<file path="config.mk">
export PLATFORM = asap7
export DESIGN_NAME = rowbias_shuffler
export DESIGN_NICKNAME = d
export VERILOG_FILES = /design/src/rtl/rowbias_shuffler.sv
export SDC_FILE = /design/constraint.sdc
export NUM_CORES = 1
export LEC_CHECK = 0
export ABC_AREA = 1
export CAP_MARGIN = 20
export CORE_AREA = 1.2 1.2 5.3 5.5
export CORNER = BC
export DETAILED_ROUTE_END_ITERATION = 6
export DIE_AREA = 0 0 6.5 6.7
export DONT_BUFFER_PORTS = 1
export PLACE_DENSITY_LB_ADDON = 0.15
export SYNTH_ARGS = -nofsm -noshare
export SYNTH_HDL_FRONTEND = slang
export SYNTH_SLANG_ARGS = --single-unit
export TNS_END_PERCENT = 30
</file>
<file path="constraint.sdc">
# times in ps, capacitances in fF
create_clock -name clock -period 220 [get_ports clock]
set_input_delay 11 -clock clock [delete_from_list [all_inputs] [get_ports clock]]
set_output_delay 11 -clock clock [all_outputs]
set_load 2 [all_outputs]
</file>
<file path="src/rtl/rowbias_shuffler.sv">
// Per-row pool of one-hot values, optionally randomised by an LFSR-driven Fisher-Yates shuffle.
// Define ROWBIAS_SHUFFLE_EN to build the shuffler; otherwise the pool is a fixed identity.
`ifndef GRID_LEN
`define GRID_LEN 9
`endif

module rowbias_shuffler #(
  parameter int          w    = `GRID_LEN,
  parameter logic [15:0] SEED = 16'hACE1
) (
  input  logic         clock,
  input  logic         reset,
  input  logic         update,
  input  logic [w-1:0] rqindex,
  input  logic         reshuffle,
  output logic [w-1:0] busvalue,
  output logic         busy
);

  localparam logic [0:0] SHUFFLE = 1'b0;
  localparam logic [0:0] IDLE    = 1'b1;

  logic [0:0]   state;
  logic [w-1:0] lowbit;

  // Isolating the lowest set bit makes multi-hot requests resolve to the lowest index.
  assign lowbit = rqindex & (~rqindex + w'(1));
  assign busy   = (state == SHUFFLE);

`ifdef ROWBIAS_SHUFFLE_EN
  localparam int             IW     = (w > 1) ? $clog2(w) : 1;
  localparam logic [IW-1:0]  ISTART = IW'(w - 1);
  localparam logic [IW-1:0]  ILAST  = IW'(1);

  logic [IW-1:0] i;
  logic [IW-1:0] j;
  logic [IW:0]   span;
  logic [15:0]   lfsr;
  logic [w-1:0]  pool [w];
  logic [w-1:0]  sel;

  // Scaling an 8-bit random value by (i+1) keeps j within 0..i without a divider.
  assign span = {1'b0, i} + (IW+1)'(1);
  assign j    = IW'(({{(IW+1){1'b0}}, lfsr[7:0]} * {8'd0, span}) >> 8);

  always_comb begin
    sel = '0;
    for (int b = 0; b < w; b++) begin
      if (lowbit[b]) sel = sel | pool[b];
    end
  end

  always_ff @(posedge clock) begin
    if (reset) begin
      state    <= SHUFFLE;
      i        <= ISTART;
      lfsr     <= SEED;
      busvalue <= '0;
      for (int k = 0; k < w; k++) pool[k] <= w'(1) << k;
    end else begin
      lfsr <= {1'b0, lfsr[15:1]} ^ (lfsr[0] ? 16'hB400 : 16'h0000);
      if (state == SHUFFLE) begin
        // A swap with j == i writes each entry back to itself, so no special case.
        pool[i] <= pool[j];
        pool[j] <= pool[i];
        if (i <= ILAST) state <= IDLE;
        else            i     <= i - IW'(1);
      end else begin
        if (update) busvalue <= sel;
        if (reshuffle) begin
          state <= SHUFFLE;
          i     <= ISTART;
        end
      end
    end
  end
`else
  logic unused_inputs;
  assign unused_inputs = reshuffle ^ (^SEED);

  // With an identity pool the read reduces to the isolated request bit.
  always_ff @(posedge clock) begin
    if (reset) begin
      state    <= SHUFFLE;
      busvalue <= '0;
    end else begin
      state <= IDLE;
      if (update && state == IDLE) busvalue <= lowbit;
    end
  end
`endif

endmodule
</file>
==> results of run 1 <==
==> power by group <==
group / internal, mW / total [mW] / switching [mW]
combinational: 0.0109 / 0.0258 / 0.0148
sequential: 0.0718 / 0.0737 / 0.00182
clock: 0.0292 / 0.0545 / 0.0253
total: 0.112 / 0.154 / 0.0420
==> layout make-up <==
cell class	instances	area, um^2	share of cell area, %
Inverter	16	0.802	7.76
Multi-Input combinational cell	38	3.95	38.2
Clock buffer	4	0.335	3.24
Sequential cell	10	2.92	28.2
Timing Repair Buffer	20	1.46	14.1
Tap cell	30	0.875	8.46
==> worst paths after layout <==
kind | start | end | slack, ps | cells past startpoint
max reg2reg | state$_DFF_P_ | busvalue[4]$_SDFFE_PP0P_ | 78 | 5
min reg2reg | busvalue[0]$_SDFFE_PP0P_ | busvalue[0]$_SDFFE_PP0P_ | 41 | 1
min | rqindex[1] | busvalue[3]$_SDFFE_PP0P_ | 3 | 3
max | state$_DFF_P_ | busvalue[4]$_SDFFE_PP0P_ | 78 | 5
==> cell usage after synthesis (all sizes together) <==
cell type	number	area, um^2
NAND2	10	0.933
AO21	4	0.350
AOI21	6	0.700
NAND3	2	0.321
AND3	2	0.175
BUF	1	0.0875
OA21	3	0.306
NOR2	9	0.904
AOI211	1	0.175
DFFHQN	10	2.92
AND2	1	0.0875
INV	16	0.802
==> flip-flops by register name, indices dropped and copies added, names as in the netlist <==
name      count
busvalue      9
state         1
==> layer usage <==
| layer | track usage, % | vias to the layer above | share of wire, % |
|---|---|---|---|
| M4 | 3.39 | 12 | 15 |
| M5 | 2.98 | 0 | 9.0 |
| M3 | 8.38 | 36 | 41 |
| M1 | - | 242 | - |
| M7 | 0 | - | 0 |
| M2 | 8.57 | 269 | 35 |
| M6 | 0 | 0 | 0 |
==> stage by stage <==
| step | instances | utilization (%) | power (mW) | area, um^2 | setup WS, ps |
|---|---|---|---|---|---|
| finish | 118 | 63.0 | 0.154 | 10.3 | 77.8 |
| global route | 118 | 63.0 | 0.159 | 10.3 | 70.4 |
| CTS | 117 | 62.6 | 0.154 | 10.3 | 78.3 |
| detailed placement | 94 | 52.1 | 0.0939 | 8.54 | 84.6 |
| global placement | 94 | 52.1 | 0.0938 | 8.54 | 85.0 |
| floorplan | 65 | - | 0.0941 | 7.76 | 91.5 |
==> kinds of logic (layout without fill, tap and decap cells) <==
logic type | Yosys count | after routing | share of synthesized area [%]
buf+inv | 17 | 40 | 11.5
compound gates | 14 | 14 | 19.7
simple gates | 24 | 24 | 31.2
flops | 10 | 10 | 37.6
==> worst reg2reg max path: stages, from the launching register on <==
cell and delay [ps]:
DFFHQNx1 49, NOR2x2 27, INVx6 15, AO21x1 21, AOI21x1 9, BUFx2 14
==> results by group, run 1 <==
Status
  – Status: finished, final reports clean

Logic synthesis
  – Avg Inst Size Synth: 0.119 um^2
  – Netlist Area Pre-Place: 7.76 um^2
  – Yosys warns: 1
  – Mapped Nets: 78
  – Post-Synthesis Cells: 65
  – Seq/Total Area, Yosys: 37.6%
  – Synth cell types: 16
  – Register bit total from synthesis: 10

Critical path
  – Critical Path Fanout Max: 10
  – Critical-path top delay cell: DFFHQNx1
  – Crit path arrival time: 165 ps
  – CP Launch Type: flip-flop
  – CP Capture Type: flip-flop
  – Crit path kind: reg -> reg
  – Crit path largest cell delay: 49 ps
  – CP Cell Sequence: NOR2x2 -> INVx6 -> AO21x1 -> AOI21x1 -> BUFx2
  – Worst Path Required: 243 ps
  – Kind of cell adding the most delay to the critical path: flip-flops
  – CP Buf/Inv Count: 2

Clocking
  – H-tree depth: 1
  – Setup repair bufs after CTS: 0
  – Clk buf depth: 2
  – Skew-Pair Late Insertion Delay: 29 ps
  – Number of gates resized after cts: 0
  – CTS tree: built
  – CTS clk-pin slew, worst paths: 15 ps
  – CTS Sinks: 10
  – Hold buffers post-CTS: 19
  – Cts bufs inserted: 3
  – Clock root cell: BUFx2

Global routing
  – Largest net degree at the start of global routing: 11
  – First-pass GRT wire length: 244 um
  – GR Overflow Total: 0
  – Vias in the first global route: 578
  – Global Route Usage Sum: 4.68%

Routing
  – M4 wire length: 21 um
  – Routed M3 length: 59 um
  – Via/cell ratio: 4.74
  – Drt first-iter violations: 1
  – Drt total wl: 144 um
  – Pre-Repair DR Iteration Count: 2
  – Via count: 559
  – Routed M2 length: 50 um
  – Final ANT Viol Nets: 0
  – Residual DRC: 0
  – Routed len/inst: 1.22 um

Floorplan
  – Die Wd: 6.50 um
  – Die area: 43.6 um^2
  – Core area: 16.4 um^2
  – Starting Density: 47.3%
  – IO Pins: 23
  – Core Rows: 15
  – DIE HEIGHT: 6.70 um

Timing
  – # setup viols final: 0
  – Worst hold slack: 3.06 ps
  – Fin. Hold Viols: 0
  – Max Fclk: 7030 MHz
  – Least-Margin Pin Slew: 42.5 ps
  – Rel. slew slack: 86.7%
  – Setup TNS Final: 0 ps
  – Min Clock Period, post-route: 142 ps
  – Max Slew Vio Count: 0
  – Clock Skew: 1.35 ps
  – RSZ-0062 raised after global routing: false
  – Fin crit share: 64.6%

Final layout
  – Area Growth Syn to Fin: 33.3%
  – Most frequent cells in the layout: BUFx2 (23), INVx1 (13), DFFHQNx1 (10), NAND2x1 (9), NOR2x1 (7)
  – Final #Nets: 102
  – FILL cells: 101
  – Share of layout cells above drive strength 1: 38.6%
  – Commonest non-fill, non-tap cell in the layout: BUFx2
  – # diodes: 0

Run
  – Max-Cap Viols: 0

Worst hold path
  – HP Class: in -> reg

Placement
  – GPL Wtd Cong: 0.450
  – Port bufs: 0
  – Post-DP HPWL: 102 um

Power and ir drop
  – PD cells: 14900 mW/mm^2
  – Static leakage: 5.87 nW
  – Max IR drop VDD: 3.47 mV
Note: power is estimated with default switching activity, not from simulation.
==> inputs of run 2 (changes only) <==
clock period = 138 ps   (was 220 ps; I/O delays follow)
==> run 2 against run 1 <==
Combinational power grew 59%. Fmax grew 11%. Design area grew 0.28%. Critical endpoint is now busvalue[0]$_SDFFE_PP0P_. Largest cell class unchanged. Largest power group unchanged.
==> results by group, run 2 (synthesis results as in run 1) <==
Status
  – Status: finished, final reports clean

Worst hold path
  – HP Start: rqindex[1]
  – Worst Hold Path Cells: 3 (unchanged)
  – HP Class: in -> reg
  – Hold path endpoint: busvalue[2]$_SDFFE_PP0P_

Timing
  – RSZ-0062 raised after global routing: false
  – Max Fclk: 7810 MHz (+11%)
  – Fin crit share: 92.8% (+28 points)
  – Setup TNS Final: 0 ps (unchanged)
  – Clock Skew: 1.45 ps (+0.0966 ps)
  – Least-Margin Pin Slew: 32.6 ps (-9.87 ps)
  – # setup viols final: 0 (unchanged)
  – Fin. Hold Viols: 0 (unchanged)
  – Max Slew Vio Count: 0 (unchanged)
  – Rel. slew slack: 89.8% (+3.1 points)
  – Min Clock Period, post-route: 128 ps (-14.1 ps)

Critical path
  – Crit path arrival time: 147 ps (-18 ps)
  – R2r startpoint: state$_DFF_P_
  – Crit path kind: reg -> reg
  – Cell repeated most along the worst path: NOR2x2
  – CP Launch Type: flip-flop
  – Critical-path top delay cell: DFFHQNx1
  – Crit path largest cell delay: 45 ps (-4 ps)
  – Critical Path Fanout Max: 10 (unchanged)
  – Worst Path Required: 156 ps (-86 ps)
  – Reg2Reg Depth: 5 (unchanged)
  – RR Endpoint: busvalue[0]$_SDFFE_PP0P_
  – Reg2Reg Setup Slack: 10 ps (-68 ps)
  – CP Capture Type: flip-flop
  – CP Cell Sequence: NOR2x2 -> INVx6 -> NOR2x2 -> BUFx2 -> AOI211x1

Clocking
  – CTS clk-pin slew, worst paths: 15 ps (about the same)
  – Number of gates resized after cts: 0 (unchanged)
  – Hold buffers post-CTS: 18 (-1)
  – Clk buf depth: 2 (unchanged)
  – Setup repair bufs after CTS: 0 (unchanged)
  – Clock root cell: BUFx2
  – Cts bufs inserted: 3 (unchanged)
  – CTS tree: built
  – H-tree depth: 1 (unchanged)
  – Skew-Pair Late Insertion Delay: 29 ps (about the same)
  – CTS Sinks: 10 (unchanged)

Final layout
  – Max FFs per register: 9 (unchanged)
  – # diodes: 0 (unchanged)
  – Biggest regs: busvalue x9, state x1
  – FILL cells: 106 (+5.0%)
  – Final #Nets: 102 (unchanged)
  – Top reg by flops: busvalue
  – Share of layout cells above drive strength 1: 38.6% (unchanged)
  – Most frequent cells in the layout: BUFx2 (21), INVx1 (13), DFFHQNx1 (10), NAND2x1 (9), NOR2x1 (7)
  – Area Growth Syn to Fin: 33.6%
  – Final instance area: 10.4 um^2 (+0.28%)
  – Commonest non-fill, non-tap cell in the layout: BUFx2

Routing
  – Drt first-iter violations: 1 (unchanged)
  – Residual DRC: 0 (unchanged)
  – Final ANT Viol Nets: 0 (unchanged)
  – Via/cell ratio: 4.76 (+0.54%)
  – Drt total wl: 135 um (-6.3%)
  – Pre-Repair DR Iteration Count: 2 (unchanged)
  – Routed len/inst: 1.14 um (-6.3%)
  – Via count: 562 (+0.54%)

Run
  – Max-Cap Viols: 0 (unchanged)

Power and ir drop
  – Clk pwr share: 35.3% (about the same)
  – Max IR drop VDD: 5.99 mV (+73%)
  – Static leakage: 5.91 nW (+0.76%)
  – Total power: 0.244 mW (+59%)
  – PD cells: 23600 mW/mm^2 (+58%)
  – Combinational share of power: 16.8% (about the same)
  – Seq pwr share: 47.9% (about the same)
  – Switching part of the total: 27.0% (-0.27 points)
  – P_sw: 0.0660 mW (+57%)
  – Cell Int Power: 0.178 mW (+59%)

Global routing
  – Global Route Usage Sum: 4.27% (-0.41 points)
  – Vias in the first global route: 597 (+3.3%)
  – First-pass GRT wire length: 226 um (-7.4%)
  – GR Overflow Total: 0 (unchanged)
  – Largest net degree at the start of global routing: 11 (unchanged)

Placement
  – Post-DP HPWL: 105 um (+2.7%)
  – Port bufs: 0 (unchanged)
  – Placed instance area: 8.72 um^2 (+2.0%)
  – GPL Wtd Cong: 0.450 (+0.13%)

Floorplan
  – Core area: 16.4 um^2 (unchanged)
  – IO Pins: 23 (unchanged)
  – Die area: 43.6 um^2 (unchanged)
  – Core Rows: 15 (unchanged)
  – Starting Density: 47.3% (unchanged)
  – DIE HEIGHT: 6.70 um (unchanged)
  – Die Wd: 6.50 um (unchanged)
## run 2: cell count changes in the layout (fill, tap and decap cells not counted)
cell	before	now
BUFx2	23	21
BUFx3	0	2
## run 2: final cells by class
| type | instances | area [um^2] | area share [%] |
|---|---|---|---|
| well taps | 30 | 0.875 | 8.44 |
| repair buffers | 20 | 1.49 | 14.3 |
| inverters | 16 | 0.802 | 7.74 |
| clock buffers | 4 | 0.335 | 3.23 |
| flip-flops and latches | 10 | 2.92 | 28.1 |
| multi-input cells | 38 | 3.95 | 38.1 |
## run 2: power groups by stage
stage,sequential [mW],clock [mW],combinational [mW]
2_1_floorplan,0.121,0,0.0293
3_3_place_gp,0.121,0,0.0307
3_5_place_dp,0.121,0,0.0309
4_1_cts,0.117,0.0866,0.0414
5_1_grt,0.117,0.0907,0.0432
6_report,0.117,0.0864,0.0410
## run 2: worst max-delay path by stage
stage | from | end | depth (start not counted)
after floorplan | state$_DFF_P_ | busvalue[2]$_SDFFE_PP0P_ | 4
after global placement | state$_DFF_P_ | busvalue[2]$_SDFFE_PP0P_ | 4
after detailed placement | state$_DFF_P_ | busvalue[2]$_SDFFE_PP0P_ | 4
after global routing | state$_DFF_P_ | busvalue[0]$_SDFFE_PP0P_ | 5
final | state$_DFF_P_ | busvalue[0]$_SDFFE_PP0P_ | 5
after CTS | state$_DFF_P_ | busvalue[0]$_SDFFE_PP0P_ | 5
## run 2: routing by layer
layer / wire, um / up-vias / global-route usage, %
M3: 57 / 36 / 8.38
M6: 0 / 0 / 0
M1: - / 242 / -
M4: 16 / 13 / 1.94
M2: 49 / 271 / 7.63
M7: 0 / - / 0
M5: 11 / 0 / 3.19
## run 2: worst max-delay path, delay by kind of cell (launching register included)
| kind | cells | cell delay [ps] |
|---|---|---|
| AOI/OAI and AO/OA | 1 | 9 |
| buffers and inverters | 2 | 29 |
| DFF | 1 | 45 |
| and+or+nand+nor | 2 | 31 |
## run 2: stage by stage
| step | util [%] | hold WS (ps) | worst slack [ps] | cells |
|---|---|---|---|---|
| 3_5_place_dp | 53.2 | 2.51 | 16.1 | 96 |
| 2_1_floorplan | - | 10.5 | 9.53 | 65 |
| 5_1_grt | 63.2 | 0.532 | 3.38 | 118 |
| 3_3_place_gp | 53.2 | 2.33 | 17.0 | 96 |
| 6_report | 63.2 | 0.515 | 9.89 | 118 |
| 4_1_cts | 63.2 | 0.416 | 9.75 | 118 |
==> inputs of run 3 (changes only) <==
RECOVER_POWER = 100   (was not set)
==> run 3 against run 2 <==
Sequential share of layout area rose by 0.079 points. Clock skew did not move. Clock-buffer cell count did not move. Register-to-register slack barely moved. Via count did not move. Routed wire length did not move. Largest cell class unchanged. Largest power group unchanged.
==> results by group, run 3 (synthesis results as in run 1) <==
Global routing
  – Vias in the first global route: 597 (unchanged)
  – GR Overflow Total: 0 (unchanged)
  – First-pass GRT wire length: 226 um (unchanged)
  – Largest net degree at the start of global routing: 11 (unchanged)
  – Global Route Usage Sum: 4.27% (unchanged)

Final layout
  – Final instance area: 10.3 um^2 (-0.28%)
  – Post-Route Utilization: 63.0% (-0.18 points)
  – Biggest regs: busvalue x9, state x1
  – Commonest non-fill, non-tap cell in the layout: BUFx2
  – Top reg by flops: busvalue
  – Non-filler cells, final: 118 (unchanged)
  – FILL cells: 108 (+1.9%)
  – Final #Nets: 102 (unchanged)
  – Most frequent cells in the layout: BUFx2 (22), INVx1 (14), DFFHQNx1 (10), NAND2x1 (9), NOR2x1 (7)
  – Max FFs per register: 9 (unchanged)
  – Share of layout cells above drive strength 1: 37.5% (-1.1 points)
  – # diodes: 0 (unchanged)
  – Area Growth Syn to Fin: 33.3%

Power and ir drop
  – Max IR drop VDD: 5.96 mV (-0.52%)
  – Total power: 0.244 mW (-0.18%)
  – Static leakage: 5.87 nW (-0.64%)
  – PD cells: 23600 mW/mm^2 (+0.11%)

Timing
  – Worst hold slack: 0.515 ps (+0.0000280 ps)
  – Setup TNS Final: 0 ps (unchanged)
  – RSZ-0062 raised after global routing: false
  – Final WS setup: 10.7 ps (+0.847 ps)
  – Fin. Hold Viols: 0 (unchanged)
  – Max Fclk: 7860 MHz (+0.67%)
  – Least-Margin Pin Slew: 32.5 ps (-0.0996 ps)
  – Fin crit share: 92.2% (-0.61 points)
  – Max Slew Vio Count: 0 (unchanged)
  – Min Clock Period, post-route: 127 ps (-0.847 ps)
  – Rel. slew slack: 89.8% (about the same)
  – # setup viols final: 0 (unchanged)
  – Clock Skew: 1.45 ps (unchanged)

Placement
  – DP Worst Slack: 16.1 ps (unchanged)
  – Placed instance area: 8.72 um^2 (unchanged)
  – Placed Cells: 96 (unchanged)
  – Port bufs: 0 (unchanged)
  – Post-DP HPWL: 105 um (unchanged)
  – GPL Wtd Cong: 0.450 (unchanged)

Critical path
  – Cell repeated most along the worst path: NOR2x2
  – CP Cell Sequence: NOR2x2 -> INVx6 -> NOR2x2 -> BUFx2 -> AOI211x1
  – R2r startpoint: state$_DFF_P_
  – CP endpoint: busvalue[0]$_SDFFE_PP0P_
  – CP Buf/Inv Count: 2 (unchanged)
  – Crit path arrival time: 146 ps (about the same)
  – Critical Path Source: state$_DFF_P_
  – Critical-path top delay cell: DFFHQNx1
  – Worst Path Required: 157 ps (about the same)
  – Critical Path Fanout Max: 10 (unchanged)
  – Reg2Reg Depth: 5 (unchanged)
  – Kind of cell adding the most delay to the critical path: flip-flops
  – Crit path kind: reg -> reg
  – Reg2Reg Setup Slack: 11 ps (about the same)
  – CP Capture Type: flip-flop
  – CP Launch Type: flip-flop
  – Crit path largest cell delay: 45 ps (about the same)
  – RR Endpoint: busvalue[0]$_SDFFE_PP0P_
  – Crit path depth: 5 (unchanged)

Floorplan
  – Starting Density: 47.3% (unchanged)
  – Core Rows: 15 (unchanged)
  – Die area: 43.6 um^2 (unchanged)
  – Die Wd: 6.50 um (unchanged)
  – IO Pins: 23 (unchanged)
  – Core area: 16.4 um^2 (unchanged)
  – DIE HEIGHT: 6.70 um (unchanged)

Routing
  – Pre-Repair DR Iteration Count: 2 (unchanged)
  – Residual DRC: 0 (unchanged)
  – Routed M2 length: 49 um (unchanged)
  – M4 wire length: 16 um (unchanged)
  – Routed M3 length: 57 um (unchanged)
  – Via count: 562 (unchanged)
  – Drt first-iter violations: 1 (unchanged)
  – Drt total wl: 135 um (unchanged)
  – Final ANT Viol Nets: 0 (unchanged)
  – Via/cell ratio: 4.76 (unchanged)
  – Routed len/inst: 1.14 um (unchanged)

Clocking
  – CTS Sinks: 10 (unchanged)
  – CTS tree: built
  – Clock root cell: BUFx2
  – Number of gates resized after cts: 0 (unchanged)
  – Setup repair bufs after CTS: 0 (unchanged)
  – Clk buf depth: 2 (unchanged)
  – H-tree depth: 1 (unchanged)
  – Cts bufs inserted: 3 (unchanged)
  – Skew-Pair Late Insertion Delay: 29 ps (about the same)
  – CTS clk-pin slew, worst paths: 15 ps (about the same)

Worst hold path
  – HP Class: in -> reg

Run
  – Max-Cap Viols: 0 (unchanged)

Status
  – Status: finished, final reports clean
==> run 3: cell types whose count changed in the layout (fill, tap and decap cells not counted) <==
cell / before / now
BUFx3: 2 / 1
INVx1: 13 / 14
BUFx2: 21 / 22
INVx2: 2 / 1
==> run 3: where the power goes <==
group	switching (mW)	internal [mW]	leakage (nW)
sequential	0.00253	0.115	1.62
combinational	0.0235	0.0171	4.04
clock	0.0399	0.0465	0.217
total	0.0658	0.178	5.87
==> run 3: worst register-to-register path, delay by kind of cell, from the launching register on <==
| kind | cells | stage delay (ps) |
|---|---|---|
| buffers and inverters | 2 | 30 |
| AND/OR/NAND/NOR | 2 | 33 |
| flip-flops | 1 | 45 |
| AO/OA/AOI/OAI | 1 | 9 |
==> run 3: layout make-up <==
cell class                 instances  area (um^2)  area share, %
clock buffer                       4        0.335           3.24
inverter                          16        0.787           7.62
multi-input combinational         38         3.95           38.2
sequential                        10         2.92           28.2
tap                               30        0.875           8.46
timing repair buffer              20         1.47           14.2
==> run 3: how the worst min path moves through the flow <==
stage               startpoint  depth (start not counted)                        to  slack, ps
global placement         reset                          1  busvalue[6]$_SDFFE_PP0P_          2
finish              rqindex[1]                          3  busvalue[2]$_SDFFE_PP0P_        0.5
floorplan           rqindex[0]                          2  busvalue[0]$_SDFFE_PP0P_         11
global route        rqindex[1]                          3  busvalue[2]$_SDFFE_PP0P_        0.5
CTS                 rqindex[1]                          3  busvalue[2]$_SDFFE_PP0P_        0.4
detailed placement       reset                          1  busvalue[8]$_SDFFE_PP0P_          3
==> run 3: what timing repair did <==
| item | in CTS | in global routing |
|---|---|---|
| hold buffers | 18 | 0 |
| setup endpoints to repair | 0 | 0 |
| endpoints found under the hold margin | 10 | 0 |
==> run 3: layer usage <==
| layer | global-route usage, % | share of wire, % | vias to the layer above |
|---|---|---|---|
| M1 | - | - | 242 |
| M3 | 8.38 | 42 | 36 |
| M4 | 1.94 | 12 | 13 |
| M6 | 0 | 0 | 0 |
| M7 | 0 | 0 | - |
| M5 | 3.19 | 8.1 | 0 |
| M2 | 7.63 | 36 | 271 |
